==> config.mk <==
export PLATFORM = asap7
export DESIGN_NAME = alu_request_sequencer
export DESIGN_NICKNAME = d
export VERILOG_FILES = /design/src/rtl/alu_pkg.sv /design/src/rtl/alu_request_sequencer_rr_arbiter.sv /design/src/rtl/alu_request_sequencer.sv
export SDC_FILE = /design/constraint.sdc
export NUM_CORES = 1
export LEC_CHECK = 0
export BUFFER_PORTS_ARGS = -buffer_cell BUFx2_ASAP7_75t_R
export CORE_MARGIN = 1
export CORE_UTILIZATION = 34
export CORNER = BC
export CTS_BUF_LIST = BUFx2_ASAP7_75t_R BUFx4_ASAP7_75t_R BUFx8_ASAP7_75t_R
export DETAILED_ROUTE_END_ITERATION = 6
export SLEW_MARGIN = 10
export SYNTH_ARGS = -nofsm -noshare
export SYNTH_HDL_FRONTEND = slang
export SYNTH_SLANG_ARGS = --single-unit
==> constraint.sdc <==
# times in ps, capacitances in fF
create_clock -name Clk -period 440 [get_ports Clk]
set_input_delay 44 -clock Clk [delete_from_list [all_inputs] [get_ports Clk]]
set_output_delay 44 -clock Clk [all_outputs]
set_load 1 [all_outputs]
==> src/rtl/alu_pkg.sv <==
// Shared definitions for the ALU request sequencer: opcodes, FSM encoding, default widths.
package alu_pkg;

    localparam int unsigned W_DEF   = 8;
    localparam int unsigned OPW_DEF = 4;

    localparam logic [3:0] OP_ADD = 4'd0;
    localparam logic [3:0] OP_SUB = 4'd1;
    localparam logic [3:0] OP_AND = 4'd2;
    localparam logic [3:0] OP_OR  = 4'd3;
    localparam logic [3:0] OP_XOR = 4'd4;

    typedef enum logic [1:0] {
        S_IDLE  = 2'd0,
        S_ISSUE = 2'd1,
        S_WAIT  = 2'd2,
        S_DONE  = 2'd3
    } state_t;

endpackage

==> src/rtl/alu_request_sequencer_rr_arbiter.sv <==
// Combinational round-robin arbiter: first set request scanning from ptr upward, wrapping mod NREQ.
module rr_arbiter
    import alu_pkg::*;
#(
    parameter int unsigned NREQ = 4,
    parameter int unsigned IDXW = 2
) (
    input  logic [NREQ-1:0] req,
    input  logic [IDXW-1:0] ptr,
    output logic [NREQ-1:0] win,
    output logic [IDXW-1:0] win_idx
);

    // Scan offsets from farthest to nearest so the nearest set request wins last.
    always_comb begin
        int unsigned j;
        j       = 0;
        win_idx = '0;
        for (int i = int'(NREQ) - 1; i >= 0; i--) begin
            j = (32'(ptr) + 32'(i)) % NREQ;
            if (req[j]) begin
                win_idx = IDXW'(j);
            end
        end
        win = (|req) ? (NREQ'(1) << win_idx) : '0;
    end

endmodule

==> src/rtl/alu_request_sequencer.sv <==
// Round-robin sharing of one fixed-latency ALU among NREQ requesters.
module alu_request_sequencer
    import alu_pkg::*;
#(
    parameter int unsigned NREQ    = 4,
    parameter int unsigned W       = W_DEF,
    parameter int unsigned OPW     = OPW_DEF,
    parameter int unsigned ALU_LAT = 2
) (
    input  logic              Clk,
    input  logic              Reset,
    input  logic [NREQ-1:0]   req,
    input  logic [NREQ*OPW-1:0] op_in,
    input  logic [NREQ*W-1:0] a_in,
    input  logic [NREQ*W-1:0] b_in,
    output logic [NREQ-1:0]   gnt,
    output logic [NREQ-1:0]   done,
    output logic [W-1:0]      result,
    output logic              zero,
    output logic              carry,
    output logic [OPW-1:0]    alu_op,
    output logic [W-1:0]      alu_a,
    output logic [W-1:0]      alu_b,
    output logic              alu_start,
    input  logic [W-1:0]      alu_y,
    input  logic              alu_c
);

    localparam int unsigned IDXW = (NREQ > 1) ? $clog2(NREQ) : 1;
    localparam int unsigned CW   = (ALU_LAT > 1) ? $clog2(ALU_LAT) : 1;

    state_t          state;
    logic [IDXW-1:0] ptr;
    logic [IDXW-1:0] cur;
    logic [CW-1:0]   cnt;
    logic [NREQ-1:0] win;
    logic [IDXW-1:0] win_idx;

    rr_arbiter #(
        .NREQ (NREQ),
        .IDXW (IDXW)
    ) u_arb (
        .req     (req),
        .ptr     (ptr),
        .win     (win),
        .win_idx (win_idx)
    );

    // Sequencer FSM: grant/latch, launch, wait latency, capture, acknowledge.
    always_ff @(posedge Clk) begin
        if (!Reset) begin
            state     <= S_IDLE;
            gnt       <= '0;
            done      <= '0;
            alu_start <= 1'b0;
            result    <= '0;
            zero      <= 1'b1;
            carry     <= 1'b0;
            alu_op    <= '0;
            alu_a     <= '0;
            alu_b     <= '0;
            ptr       <= '0;
            cur       <= '0;
            cnt       <= '0;
        end else begin
            case (state)
                S_IDLE: begin
                    done <= '0;
                    gnt  <= '0;
                    if (|req) begin
                        gnt    <= win;
                        cur    <= win_idx;
                        alu_op <= op_in[win_idx*OPW +: OPW];
                        alu_a  <= a_in[win_idx*W +: W];
                        alu_b  <= b_in[win_idx*W +: W];
                        state  <= S_ISSUE;
                    end
                end
                S_ISSUE: begin
                    alu_start <= 1'b1;
                    cnt       <= CW'(ALU_LAT - 1);
                    state     <= S_WAIT;
                end
                S_WAIT: begin
                    alu_start <= 1'b0;
                    if (cnt == '0) begin
                        result <= alu_y;
                        carry  <= alu_c;
                        zero   <= (alu_y == '0);
                        state  <= S_DONE;
                    end else begin
                        cnt <= cnt - CW'(1);
                    end
                end
                S_DONE: begin
                    // gnt is left untouched so done and gnt overlap for the pulse cycle.
                    done  <= gnt;
                    ptr   <= (cur == IDXW'(NREQ - 1)) ? '0 : cur + IDXW'(1);
                    state <= S_IDLE;
                end
                default: state <= S_IDLE;
            endcase
        end
    end

endmodule

# Word-level counts from Yosys, hierarchy flattened
# Cells that the tools add are included.
dict set report totals {
  ff_bits 46
  out_inout_bits 39
}
dict set report op_classes {
  n_addsub 5
  order_cmp 4
  eq_ne 6
  n_shift 4
  mux 21
  n_bitwise 1
  reduce_logical 8
}
# op count
set ops {}
lappend ops {{32-bit by 6-bit variable part select with 8-bit output} 2}
lappend ops {{16-bit by 5-bit variable part select with 4-bit output} 1}
lappend ops {{2-bit 2-to-1 mux} 7}
lappend ops {{2-bit by 3-bit < comparator with 1-bit output (second input constant)} 4}
lappend ops {{1-bit binary-select mux with 2-bit select} 4}
lappend ops {{8-bit zero test} 1}
lappend ops {{2-bit case mux with 4 select lines} 1}
lappend ops {{4-bit case mux with 2 select lines} 1}
lappend ops {{2-bit equality test (second input constant)} 3}
lappend ops {{2-bit AND reduction} 3}
lappend ops {{1-bit 2-to-1 mux} 5}
lappend ops {{2-bit by 1-bit adder with 2-bit output (second input constant)} 2}
lappend ops {{2-bit adder (second input constant)} 2}
lappend ops {{4-bit 2-to-1 mux} 1}
lappend ops {{2-bit != test (second input constant)} 2}
lappend ops {{1-bit case mux with 2 select lines} 2}
lappend ops {{2-bit nonzero test} 2}
lappend ops {{4-bit OR reduction} 1}
lappend ops {{1-bit by 2-bit left shift with 4-bit output (first input constant)} 1}
lappend ops {{2-bit by 1-bit equality test with 1-bit output (second input constant)} 1}
lappend ops {{2-bit zero test} 1}
lappend ops {{1-bit inverter} 1}
lappend ops {{1-bit subtractor (second input constant)} 1}

# Logic depth before layout (Yosys ltp)
# Gate-level depths: netlist of the first run.
dict set report depth {
  word_depth 9
  depth_mapped 8
  mapped_depth_nobuf 5
}

# Cells and area by module
# From an unflattened synthesis of the first run, not the netlist that was laid out.
dict set report hier_totals {
  hier_cells 341
  area_unflattened_um2 44.746
}
# module instances cells_each area_each_um2 seq_area_each_um2
set by_module_without_submodules {}
lappend by_module_without_submodules {alu_request_sequencer 1 311 41.976 13.122}
lappend by_module_without_submodules {rr_arbiter 1 30 2.770 0.000}

# Worst setup path after synthesis of the first run
# No wires, ideal clock.
dict set report synth_path {
  path_kind {input to register}
  startpoint {in req[2]}
  endpoint {reg alu_a[0]}
  setup_time_ps 15.1
  arrival_time_ps 184.0
  slack_ps 240.9
  stages 7
  cell_sequence {BUFx3 BUFx6f AND3x1 AO221x1 BUFx2 AND3x1 OA31x2}
}
dict set report synth_between {
  elab_chain_cells 7
  elab_cells_between_ends 15
}
# element line
set synth_lines {}
lappend synth_lines {{start: declaration} alu_request_sequencer.sv:12} ;# input logic [NREQ-1:0] req,
lappend synth_lines {{1-bit binary-select mux with 2-bit select} alu_request_sequencer_rr_arbiter.sv:21} ;# if (req[j]) begin
lappend synth_lines {{1-bit 2-to-1 mux (not written as such)} alu_request_sequencer_rr_arbiter.sv:21}
lappend synth_lines {{2-bit 2-to-1 mux (4 in a row)} alu_request_sequencer_rr_arbiter.sv:21}
lappend synth_lines {{32-bit by 6-bit variable part select with 8-bit output} alu_request_sequencer.sv:74} ;# alu_a <= a_in[win_idx*W +: W];
lappend synth_lines {{end signal: assignment} alu_request_sequencer.sv:74}
lappend synth_lines {{end: declaration} alu_request_sequencer.sv:22} ;# output logic [W-1:0] alu_a,
# Several ways; a longest one is shown, not always the timed one. The select of a mux whose other input is x is not followed.
# A chain may end at the register's enable or synchronous reset.

# Worst setup path after layout of the first run
dict set report layout_path {
  startpoint {reg ptr[1]}
  endpoint {reg alu_op[3]}
}
dict set report layout_between {
  elab_chain_cells 8
  elab_cells_between_ends 16
}
# element line
set layout_lines {}
lappend layout_lines {{start: declaration} alu_request_sequencer.sv:33} ;# logic [IDXW-1:0] ptr;
lappend layout_lines {{start signal: assignment} alu_request_sequencer.sv:98} ;# ptr <= (cur == IDXW'(NREQ - 1)) ? '0 : cur + IDXW'(1);
lappend layout_lines {{2-bit adder} alu_request_sequencer_rr_arbiter.sv:20} ;# j = (32'(ptr) + 32'(i)) % NREQ;
lappend layout_lines {{1-bit binary-select mux with 2-bit select} alu_request_sequencer_rr_arbiter.sv:21}
lappend layout_lines {{1-bit 2-to-1 mux (not written as such)} alu_request_sequencer_rr_arbiter.sv:21}
lappend layout_lines {{2-bit 2-to-1 mux (3 in a row)} alu_request_sequencer_rr_arbiter.sv:21}
lappend layout_lines {{2-bit 2-to-1 mux *} alu_request_sequencer_rr_arbiter.sv:21}
lappend layout_lines {{16-bit by 5-bit variable part select with 4-bit output *} alu_request_sequencer.sv:73} ;# alu_op <= op_in[win_idx*OPW +: OPW];
lappend layout_lines {{end signal: assignment} alu_request_sequencer.sv:73}
lappend layout_lines {{end: declaration} alu_request_sequencer.sv:21} ;# output logic [OPW-1:0] alu_op,
# Every way passes the cells marked *; elsewhere a longest branch is shown, timed or not. The select of a mux whose other input is x is not followed.

==> run_results.csv, run 1 <==
group,metric,value,unit
route,num_vias,3637,
placed_design,place.detailed.hpwl,842,µm
die,die_area,174,µm²
route,drt-pass1-iter-count,4,
die,boundaryPins,134,
hold_path,holdPathEnd,"zero",
sta,timing.slew.headroom,41.9,%
yosys,syn_inst,331,
die,initial_core_util,34.6,%
outcome,outcome,"finished, final reports clean",
die,core_area,123,µm²
critical_path,arrival,310,ps
global_route,grt.overflow.total,0,
job,drv_cap,0,
route,ant_nets,0,
final_layout,mostFrequentLayoutCell,"BUFx2",
final_layout,multiInputGateArea,24.6,µm²
yosys,ys_types,31,
yosys,synth_seq_area_share,30.8,%
sta,fmax,3650,MHz
route,wl_per_cell,2.15,µm
final_layout,regArea,13.1,µm²
sta,setup_viol,0,
clock_network,path_clk_slew,20,ps
hold_path,hold_start,"alu_y[3]",
critical_path,start_kind,"register",
clock_network,cts-root-buf,"BUFx4",
placed_design,dpl.cell_count,515,
sta,fin_setup_tns,0,ps
critical_path,reg2reg_from,"ptr[1]",
global_route,grt_pass1_wl,1.70,mm
hold_path,min_path_cells,3,
final_layout,fill_cells,644,
die,dieWidth,13.2,µm
critical_path,reg2reg_depth,5,
route,first_iter_violations,78,
final_layout,antennaDiodeCount,0,
power_and_ir_drop,vdd_ir_drop_max,3.65,mV
critical_path,required,476,ps
power_and_ir_drop,p_leak,30.6,nW
power_and_ir_drop,combPwrFrac,49.7,%
global_route,track_usage,7.66,%
final_layout,nets,535,
sta,drv_slew,0,
yosys,synth_area,42.6,µm²
yosys,synth_nets,426,
sta,finalCriticalPeriod,274,ps
placed_design,globalplace.congestion,0.548,
power_and_ir_drop,power.share.switching,34.2,%
power_and_ir_drop,intPower,440,µW
power_and_ir_drop,p_sw,229,µW
global_route,grt_pass1_vias,3439,
yosys,synth_seq_cells,45,
hold_path,hold_path.class,"primary input to register",
clock_network,htree_levels,2,
yosys,syn_area_per_cell,0.129,µm²
route,post-route-drc-count,0,
clock_network,hold_buffers,0,
sta,finalClockSkew,2.52,ps
final_layout,final_cell_mix,"BUFx2, INVx1, DFFHQNx1",
route,drt_wl_total,1.13,mm
clock_network,cts.sinks,45,
clock_network,worstSkewPairLatency,43,ps
power_and_ir_drop,power_density,12700,mW/mm²
clock_network,postCtsSetupRepairBufs,0,
critical_path,crit_fanout,36,
sta,post-route-period-util,62.2,%
clock_network,ctsResizeCount,0,
die,die_h,13.2,µm
sta,hold_violations,0,
power_and_ir_drop,p_seq_share,37.1,%
route,via_per_inst,6.95,
power_and_ir_drop,clkPwrFrac,13.2,%
sta,hold_slack,17.7,ps
critical_path,cp-end-kind,"register",
die,row_count,41,
sta,worst_pin_slew,186,ps
final_layout,drive_above_1_share,56.9,%
clock_network,numCtsBuffers,5,
clock_network,cts_buffer_depth,2,
critical_path,critPathKind,"register to register",
clock_network,cts_tree,"built",
sta,rsz0062_at_grt,"no",
global_route,grt_max_degree,46,
yosys,ys_warn_count,1,
final_layout,area_delta_synth_final,23.4,%
critical_path,rrSetupSlack,166,ps
critical_path,r2r_end,"alu_op[3]",
placed_design,port_buffers,133,
final_layout,final-instance-count-excl-fill,523,
==> power by group through the flow <==
stage / clock (mW) / combinational [mW] / sequential [mW]
after global placement: 0 / 0.333 / 0.255
after detailed placement: 0 / 0.335 / 0.255
after global routing: 0.0957 / 0.350 / 0.250
final: 0.0881 / 0.333 / 0.248
after floorplan: 0 / 0.271 / 0.250
after CTS: 0.0901 / 0.336 / 0.248
==> metrics by stage <==
stage	instance area (µm²)	setup slack, ps	utilization (%)	power [mW]
floorplan	42.6	241	-	0.521
global placement	51.9	173	42.1	0.588
detailed placement	51.9	168	42.1	0.590
CTS	52.6	170	42.7	0.674
global route	52.6	157	42.7	0.696
finish	52.6	166	42.7	0.669
==> critical path, stage by stage (launching register included) <==
cell and delay, ps:
DFFHQNx1 67, INVx2 23, AND4x2 34, OR3x1 79
AND3x1 29, OA31x2 20
==> cell usage after synthesis <==
master	n	area (µm²)
INVx1	46	2.01
DFFHQNx1	45	13.1
AND3x1	43	3.76
OA211x2	29	3.38
OA21x2	26	2.65
AO221x1	22	3.21
OA31x2	22	4.81
BUFx2	18	1.31
AND2x2	14	1.22
OR2x2	10	0.875
NAND2x1	8	0.700
BUFx6f	7	1.02
AO21x1	6	0.525
BUFx3	6	0.525
NOR2x1	4	0.350
OAI22x1	4	0.583
AND2x4	2	0.292
AO22x1	2	0.262
AOI21x1	2	0.233
OAI21x1	2	0.233
OR3x1	2	0.175
OR5x1	2	0.233
AND4x1	1	0.102
AND4x2	1	0.117
AOI221x1	1	0.204
INVx2	1	0.0583
MAJx2	1	0.131
OR2x4	1	0.117
OR3x2	1	0.102
XNOR2x2	1	0.160
XOR2x2	1	0.160
==> how the worst max path moves through the flow <==
stage          slack (ps)    from   endpoint  cells after the start
6_report              166  ptr[1]  alu_op[3]                      5
5_1_grt               157  ptr[1]   alu_b[2]                      5
4_1_cts               170  ptr[1]   alu_a[7]                      5
3_5_place_dp          168  ptr[1]   alu_b[2]                      5
3_3_place_gp          173  ptr[1]  alu_op[3]                      5
2_1_floorplan         241  req[2]   alu_a[0]                      7
==> registers in the layout, summed over array words and instances (netlist names) <==
signal     flops
state          2
cur            2
alu_op         4
done           4
alu_a          8
result         8
gnt            4
carry          1
alu_b          8
alu_start      1
ptr            2
zero           1
==> per-layer routing <==
layer	wire [µm]	track usage, %
M5	134	6.16
M2	430	17.2
M7	0	0
M6	0	0
M3	470	12.9
M4	90	2.01
==> logic make-up (layout without fill, tap and decap cells) <==
logic type                 after synthesis  after routing  synth area share (%)
buffers and inverters                   78            188                  11.6
adders and majority gates                1              1                 0.308
xor gates and xnor gates                 2              2                 0.752
and+or+nand+nor                         89             89                  18.9
AOI/OAI and AO/OA                      116            116                  37.7
DFF                                     45             45                  30.8
==> area by class of cell <==
class	instances	area share (%)
Sequential cell	45	24.9
Tap cell	82	4.54
Inverter	47	3.93
Multi-Input combinational cell	208	46.7
Clock buffer	6	1.11
Timing Repair Buffer	133	18.4
Clock inverter	2	0.332
Power figures use the tool's default switching activity.
==> run 2, diff against run 1 <==
==> constraint.sdc (replaced) <==
# times in ps, capacitances in fF
create_clock -name Clk -period 240 [get_ports Clk]
set_input_delay 24 -clock Clk [delete_from_list [all_inputs] [get_ports Clk]]
set_output_delay 24 -clock Clk [all_outputs]
set_load 1 [all_outputs]
==> run 2 against run 1 <==
First-iteration DRC count shrank 29%. Utilization increased by 0.79 points. Combinational power increased by 88%. Sequential power grew 83%. Via count grew 1.0%. Total power increased by 86%. Cell count up 1.9%. Die area is the same. Setup slack lost 150 ps. Critical endpoint unchanged. Largest cell class unchanged.
==> run_results.csv, run 2 (synthesized netlist as in run 1, its figures left out) <==
group,metric,value,unit
sta,fmax,4450,MHz
outcome,outcome,"finished, final reports clean",
placed_design,place.detailed.hpwl,849,µm
die,dieWidth,13.2,µm
global_route,grt_max_degree,46,
route,ant_nets,0,
final_layout,final_cell_mix,"BUFx2, INVx1, DFFHQNx1",
critical_path,worstSetupStartpoint,"ptr[1]",
clock_network,cts-root-buf,"BUFx4",
sta,finalCriticalPeriod,225,ps
sta,fin_setup_tns,0,ps
sta,worst_slack,15.3,ps
clock_network,path_clk_slew,22,ps
critical_path,required,276,ps
clock_network,cts_buffer_depth,2,
clock_network,cts_tree,"built",
global_route,grt_pass1_vias,3482,
sta,worst_pin_slew,119,ps
route,via_per_inst,6.89,
hold_path,hold_path.class,"primary input to register",
final_layout,drive_above_1_share,57.9,%
placed_design,placed_cell_area,52.7,µm²
global_route,track_usage,7.78,%
route,num_vias,3675,
clock_network,ctsResizeCount,0,
placed_design,globalplace.congestion,0.542,
critical_path,reg2reg_depth,6,
route,drt_wl_total,1.14,mm
sta,setup_viol,0,
sta,rsz0062_at_grt,"no",
die,initial_core_util,34.6,%
die,row_count,41,
clock_network,worstSkewPairLatency,44,ps
sta,drv_slew,0,
job,drv_cap,0,
sta,timing.slew.headroom,62.9,%
critical_path,rrSetupSlack,15,ps
final_layout,mostFrequentLayoutCell,"BUFx2",
critical_path,r2r_end,"alu_op[3]",
die,die_area,174,µm²
placed_design,dp_slack,20.2,ps
final_layout,multiInputGateArea,24.6,µm²
placed_design,port_buffers,133,
final_layout,nets,545,
critical_path,critPathKind,"register to register",
critical_path,arrival,261,ps
power_and_ir_drop,p_leak,31.7,nW
die,die_h,13.2,µm
critical_path,reg2reg_from,"ptr[1]",
final_layout,antennaDiodeCount,0,
global_route,grt_pass1_wl,1.74,mm
critical_path,crit_fanout,36,
global_route,grt.overflow.total,0,
route,post-route-drc-count,0,
final_layout,fill_cells,663,
power_and_ir_drop,vdd_ir_drop_max,7.42,mV
sta,finalClockSkew,2.88,ps
sta,hold_violations,0,
route,first_iter_violations,55,
final_layout,regArea,13.1,µm²
die,boundaryPins,134,
clock_network,htree_levels,2,
die,core_area,123,µm²
clock_network,cts.sinks,45,
final_layout,post-route-cell-area,53.6,µm²
route,wl_per_cell,2.15,µm
critical_path,crit_path_end,"alu_op[3]",
final_layout,reg_top3,"alu_a (8), alu_b (8), result (8)",
critical_path,cp-end-kind,"register",
power_and_ir_drop,power_density,23200,mW/mm²
final_layout,area_delta_synth_final,25.7,%
critical_path,start_kind,"register",
clock_network,numCtsBuffers,5,
route,drt-pass1-iter-count,4,
sta,post-route-period-util,93.6,%
run 2: changes by cell type in the layout (fill, tap and decap cells not counted):
cell / change
BUFx3: +6
BUFx6f: +2
BUFx2: +1
INVx2: +1
INVx3: -1
INVx4: +1
INVx5: -1
INVx6: +1
run 2: worst min-delay path by stage:
stage | from | endpoint | slack, ps | cells after the start
after floorplan | alu_y[3] | zero | 32 | 2
after global placement | alu_y[3] | zero | 46 | 3
after detailed placement | alu_y[3] | zero | 46 | 3
after CTS | op_in[5] | alu_op[1] | 2 | 3
after global routing | b_in[13] | alu_b[5] | 1 | 3
final | b_in[13] | alu_b[5] | 2 | 3
run 2: cell type report:
cell class	count	area share (%)
sequential	45	24.5
clock buffer	5	0.952
inverter	47	3.86
tap	82	4.46
clock inverter	3	0.490
timing repair buffer	143	19.9
multi-input combinational	208	45.9
run 2: power by group:
part           total, mW  internal [mW]  switching [mW]
registers          0.454          0.414          0.0392
clock network      0.164         0.0585           0.105
logic              0.625          0.338           0.287
run 2: layer usage:
layer	wire (µm)	track usage, %
M2	425	17.3
M3	497	13.9
M4	105	2.08
M5	116	5.32
M6	0	0
M7	0	0
run 2: metrics by stage:
step	instances	util (%)	hold WS (ps)	power (mW)
3_3_place_gp	523	42.8	46.0	1.09
6_report	533	43.5	2.06	1.24
4_1_cts	533	43.5	1.76	1.25
2_1_floorplan	331	-	32.1	0.955
5_1_grt	533	43.5	1.22	1.29
3_5_place_dp	523	42.8	46.4	1.09
run 2: worst max-delay path: stages (launching register included):
cell      delay [ps]
DFFHQNx1          67
INVx2             23
AND4x2            34
OR3x1             15
BUFx6f            19
AND3x1            24
OA31x2            19
run 2: what timing repair did:
item	CTS	global route
endpoints found under the hold margin	1	0
hold buffers	2	0
setup buffers	0	0
==> run 3, diff against run 2 <==
--- a/config.mk
+++ b/config.mk
@@ -7,7 +7,7 @@
 export LEC_CHECK = 0
 export BUFFER_PORTS_ARGS = -buffer_cell BUFx2_ASAP7_75t_R
 export CORE_MARGIN = 1
-export CORE_UTILIZATION = 34
+export CORE_UTILIZATION = 25
 export CORNER = BC
 export CTS_BUF_LIST = BUFx2_ASAP7_75t_R BUFx4_ASAP7_75t_R BUFx8_ASAP7_75t_R
 export DETAILED_ROUTE_END_ITERATION = 6
==> run 3 against run 2 <==
Combinational power up 2%. Critical path depth unchanged. Sequential power about the same. Fmax down 0.84%. Clock skew up 0.32 ps. Non-clock buffer count up 1. Cell count up 2.8%. First-iteration DRC count up 98%. Sequential cell count unchanged. Register-to-register slack worse by 2 ps. Clock power about the same. Setup slack worse by 1.9 ps. Largest cell class unchanged.
==> run_results.csv, run 3 (synthesized netlist as in run 1, its figures left out) <==
group,metric,value,unit
die,core_area,169,µm²
final_layout,area_delta_synth_final,27.0,%
power_and_ir_drop,p_leak,31.7,nW
final_layout,antennaDiodeCount,0,
die,dieWidth,15.1,µm
hold_path,hold_path.class,"primary input to register",
critical_path,arrival,263,ps
clock_network,cts.sinks,45,
sta,hold_slack,1.79,ps
route,drt-pass1-iter-count,4,
sta,setup_viol,0,
global_route,track_usage,6.37,%
global_route,grt.overflow.total,0,
sta,rsz0062_at_grt,"no",
hold_path,min_path_cells,3,
critical_path,reg2reg_from,"ptr[0]",
placed_design,globalplace.congestion,0.558,
final_layout,regArea,13.1,µm²
die,boundaryPins,134,
sta,drv_slew,0,
critical_path,required,277,ps
final_layout,nets,546,
sta,fmax,4410,MHz
placed_design,port_buffers,133,
final_layout,final_cell_mix,"BUFx2, INVx1, DFFHQNx1",
die,die_area,227,µm²
route,num_vias,3727,
clock_network,cts-root-buf,"BUFx4",
job,drv_cap,0,
outcome,outcome,"finished, final reports clean",
sta,timing.slew.headroom,62.4,%
die,row_count,48,
die,die_h,15.1,µm
critical_path,critPathKind,"register to register",
global_route,grt.m3_usage,11.6,%
route,first_iter_violations,109,
critical_path,cp-end-kind,"register",
sta,worst_pin_slew,120,ps
route,post-route-drc-count,0,
critical_path,crit_fanout,36,
global_route,grt.m2_usage,14.2,%
clock_network,numCtsBuffers,5,
global_route,busiest_layer,"M2",
placed_design,dpl.cell_count,538,
final_layout,fill_cells,816,
critical_path,r2r_end,"alu_a[7]",
route,wl_per_cell,2.23,µm
global_route,grt_pass1_wl,1.81,mm
clock_network,ctsResizeCount,0,
final_layout,mostFrequentLayoutCell,"BUFx2",
route,drt_wl_total,1.22,mm
global_route,grt_pass1_vias,3588,
global_route,m4_usage,1.95,%
route,ant_nets,0,
clock_network,path_clk_slew,23,ps
critical_path,rrSetupSlack,13,ps
hold_path,hold_start,"a_in[14]",
sta,fin_setup_tns,0,ps
global_route,grt_max_degree,46,
critical_path,start_kind,"register",
final_layout,final_util,32.1,%
placed_design,place.detailed.hpwl,936,µm
route,via_per_inst,6.80,
power_and_ir_drop,vdd_ir_drop_max,3.81,mV
critical_path,reg2reg_depth,6,
power_and_ir_drop,power_density,23200,mW/mm²
clock_network,worstSkewPairLatency,44,ps
final_layout,multiInputGateArea,24.6,µm²
sta,hold_violations,0,
final_layout,drive_above_1_share,58.0,%
clock_network,cts_buffer_depth,2,
clock_network,htree_levels,2,
power_and_ir_drop,power,1.26,mW
final_layout,reg_top3,"alu_a (8), alu_b (8), result (8)",
hold_path,holdPathEnd,"alu_a[6]",
sta,post-route-period-util,94.4,%
die,initial_core_util,25.3,%
final_layout,final-instance-count-excl-fill,548,
sta,finalClockSkew,3.20,ps
sta,finalCriticalPeriod,227,ps
clock_network,cts_tree,"built",
## run 3: worst max path at each step
stage                      to  cells after the start  startpoint  slack, ps
finish               alu_a[7]                      6      ptr[0]         13
global route         alu_a[7]                      6      ptr[0]         16
CTS                 alu_op[2]                      6      ptr[0]         30
detailed placement  alu_op[1]                      6      ptr[0]         26
global placement     alu_a[4]                      6      ptr[0]         33
floorplan            alu_a[0]                      8      ptr[1]         44
## run 3: layout make-up
type                    count  share of cell area (%)
inverters                  47                    3.82
flip-flops and latches     45                    24.2
well taps                  96                    5.17
multi-input cells         208                    45.4
repair buffers            144                    19.9
clock buffers               5                   0.942
clock inverters             3                   0.485
## run 3: repair_timing
action / CTS / global route
hold buffers: 2 / 0
endpoints found under the hold margin: 1 / 0
setup buffers: 0 / 0
## run 3: critical path, cell delays in order, from the launching register on
cell and delay [ps]:
DFFHQNx1 59, INVx1 24, AND4x2 35, OR3x1 15, BUFx6f 15, AND3x1 25
OA31x2 20
## run 3: metrics by stage
step / setup WS (ps) / area, µm²
finish: 13.4 / 54.2
global route: 16.4 / 54.2
CTS: 30.3 / 54.2
detailed placement: 26.4 / 53.2
global placement: 33.4 / 53.2
floorplan: 44.2 / 42.6
## run 3: power breakdown
| group | internal, mW | total, mW | switching (mW) |
|---|---|---|---|
| clock network | 0.0588 | 0.165 | 0.106 |
| registers | 0.414 | 0.454 | 0.0391 |
| logic | 0.347 | 0.639 | 0.292 |
## run 3: metal layers
layer  share of wire [%]  wire [µm]
M2                    39        472
M3                    43        529
M4                   9.9        121
M5                   8.0         98
M6                     0          0
M7                     0          0
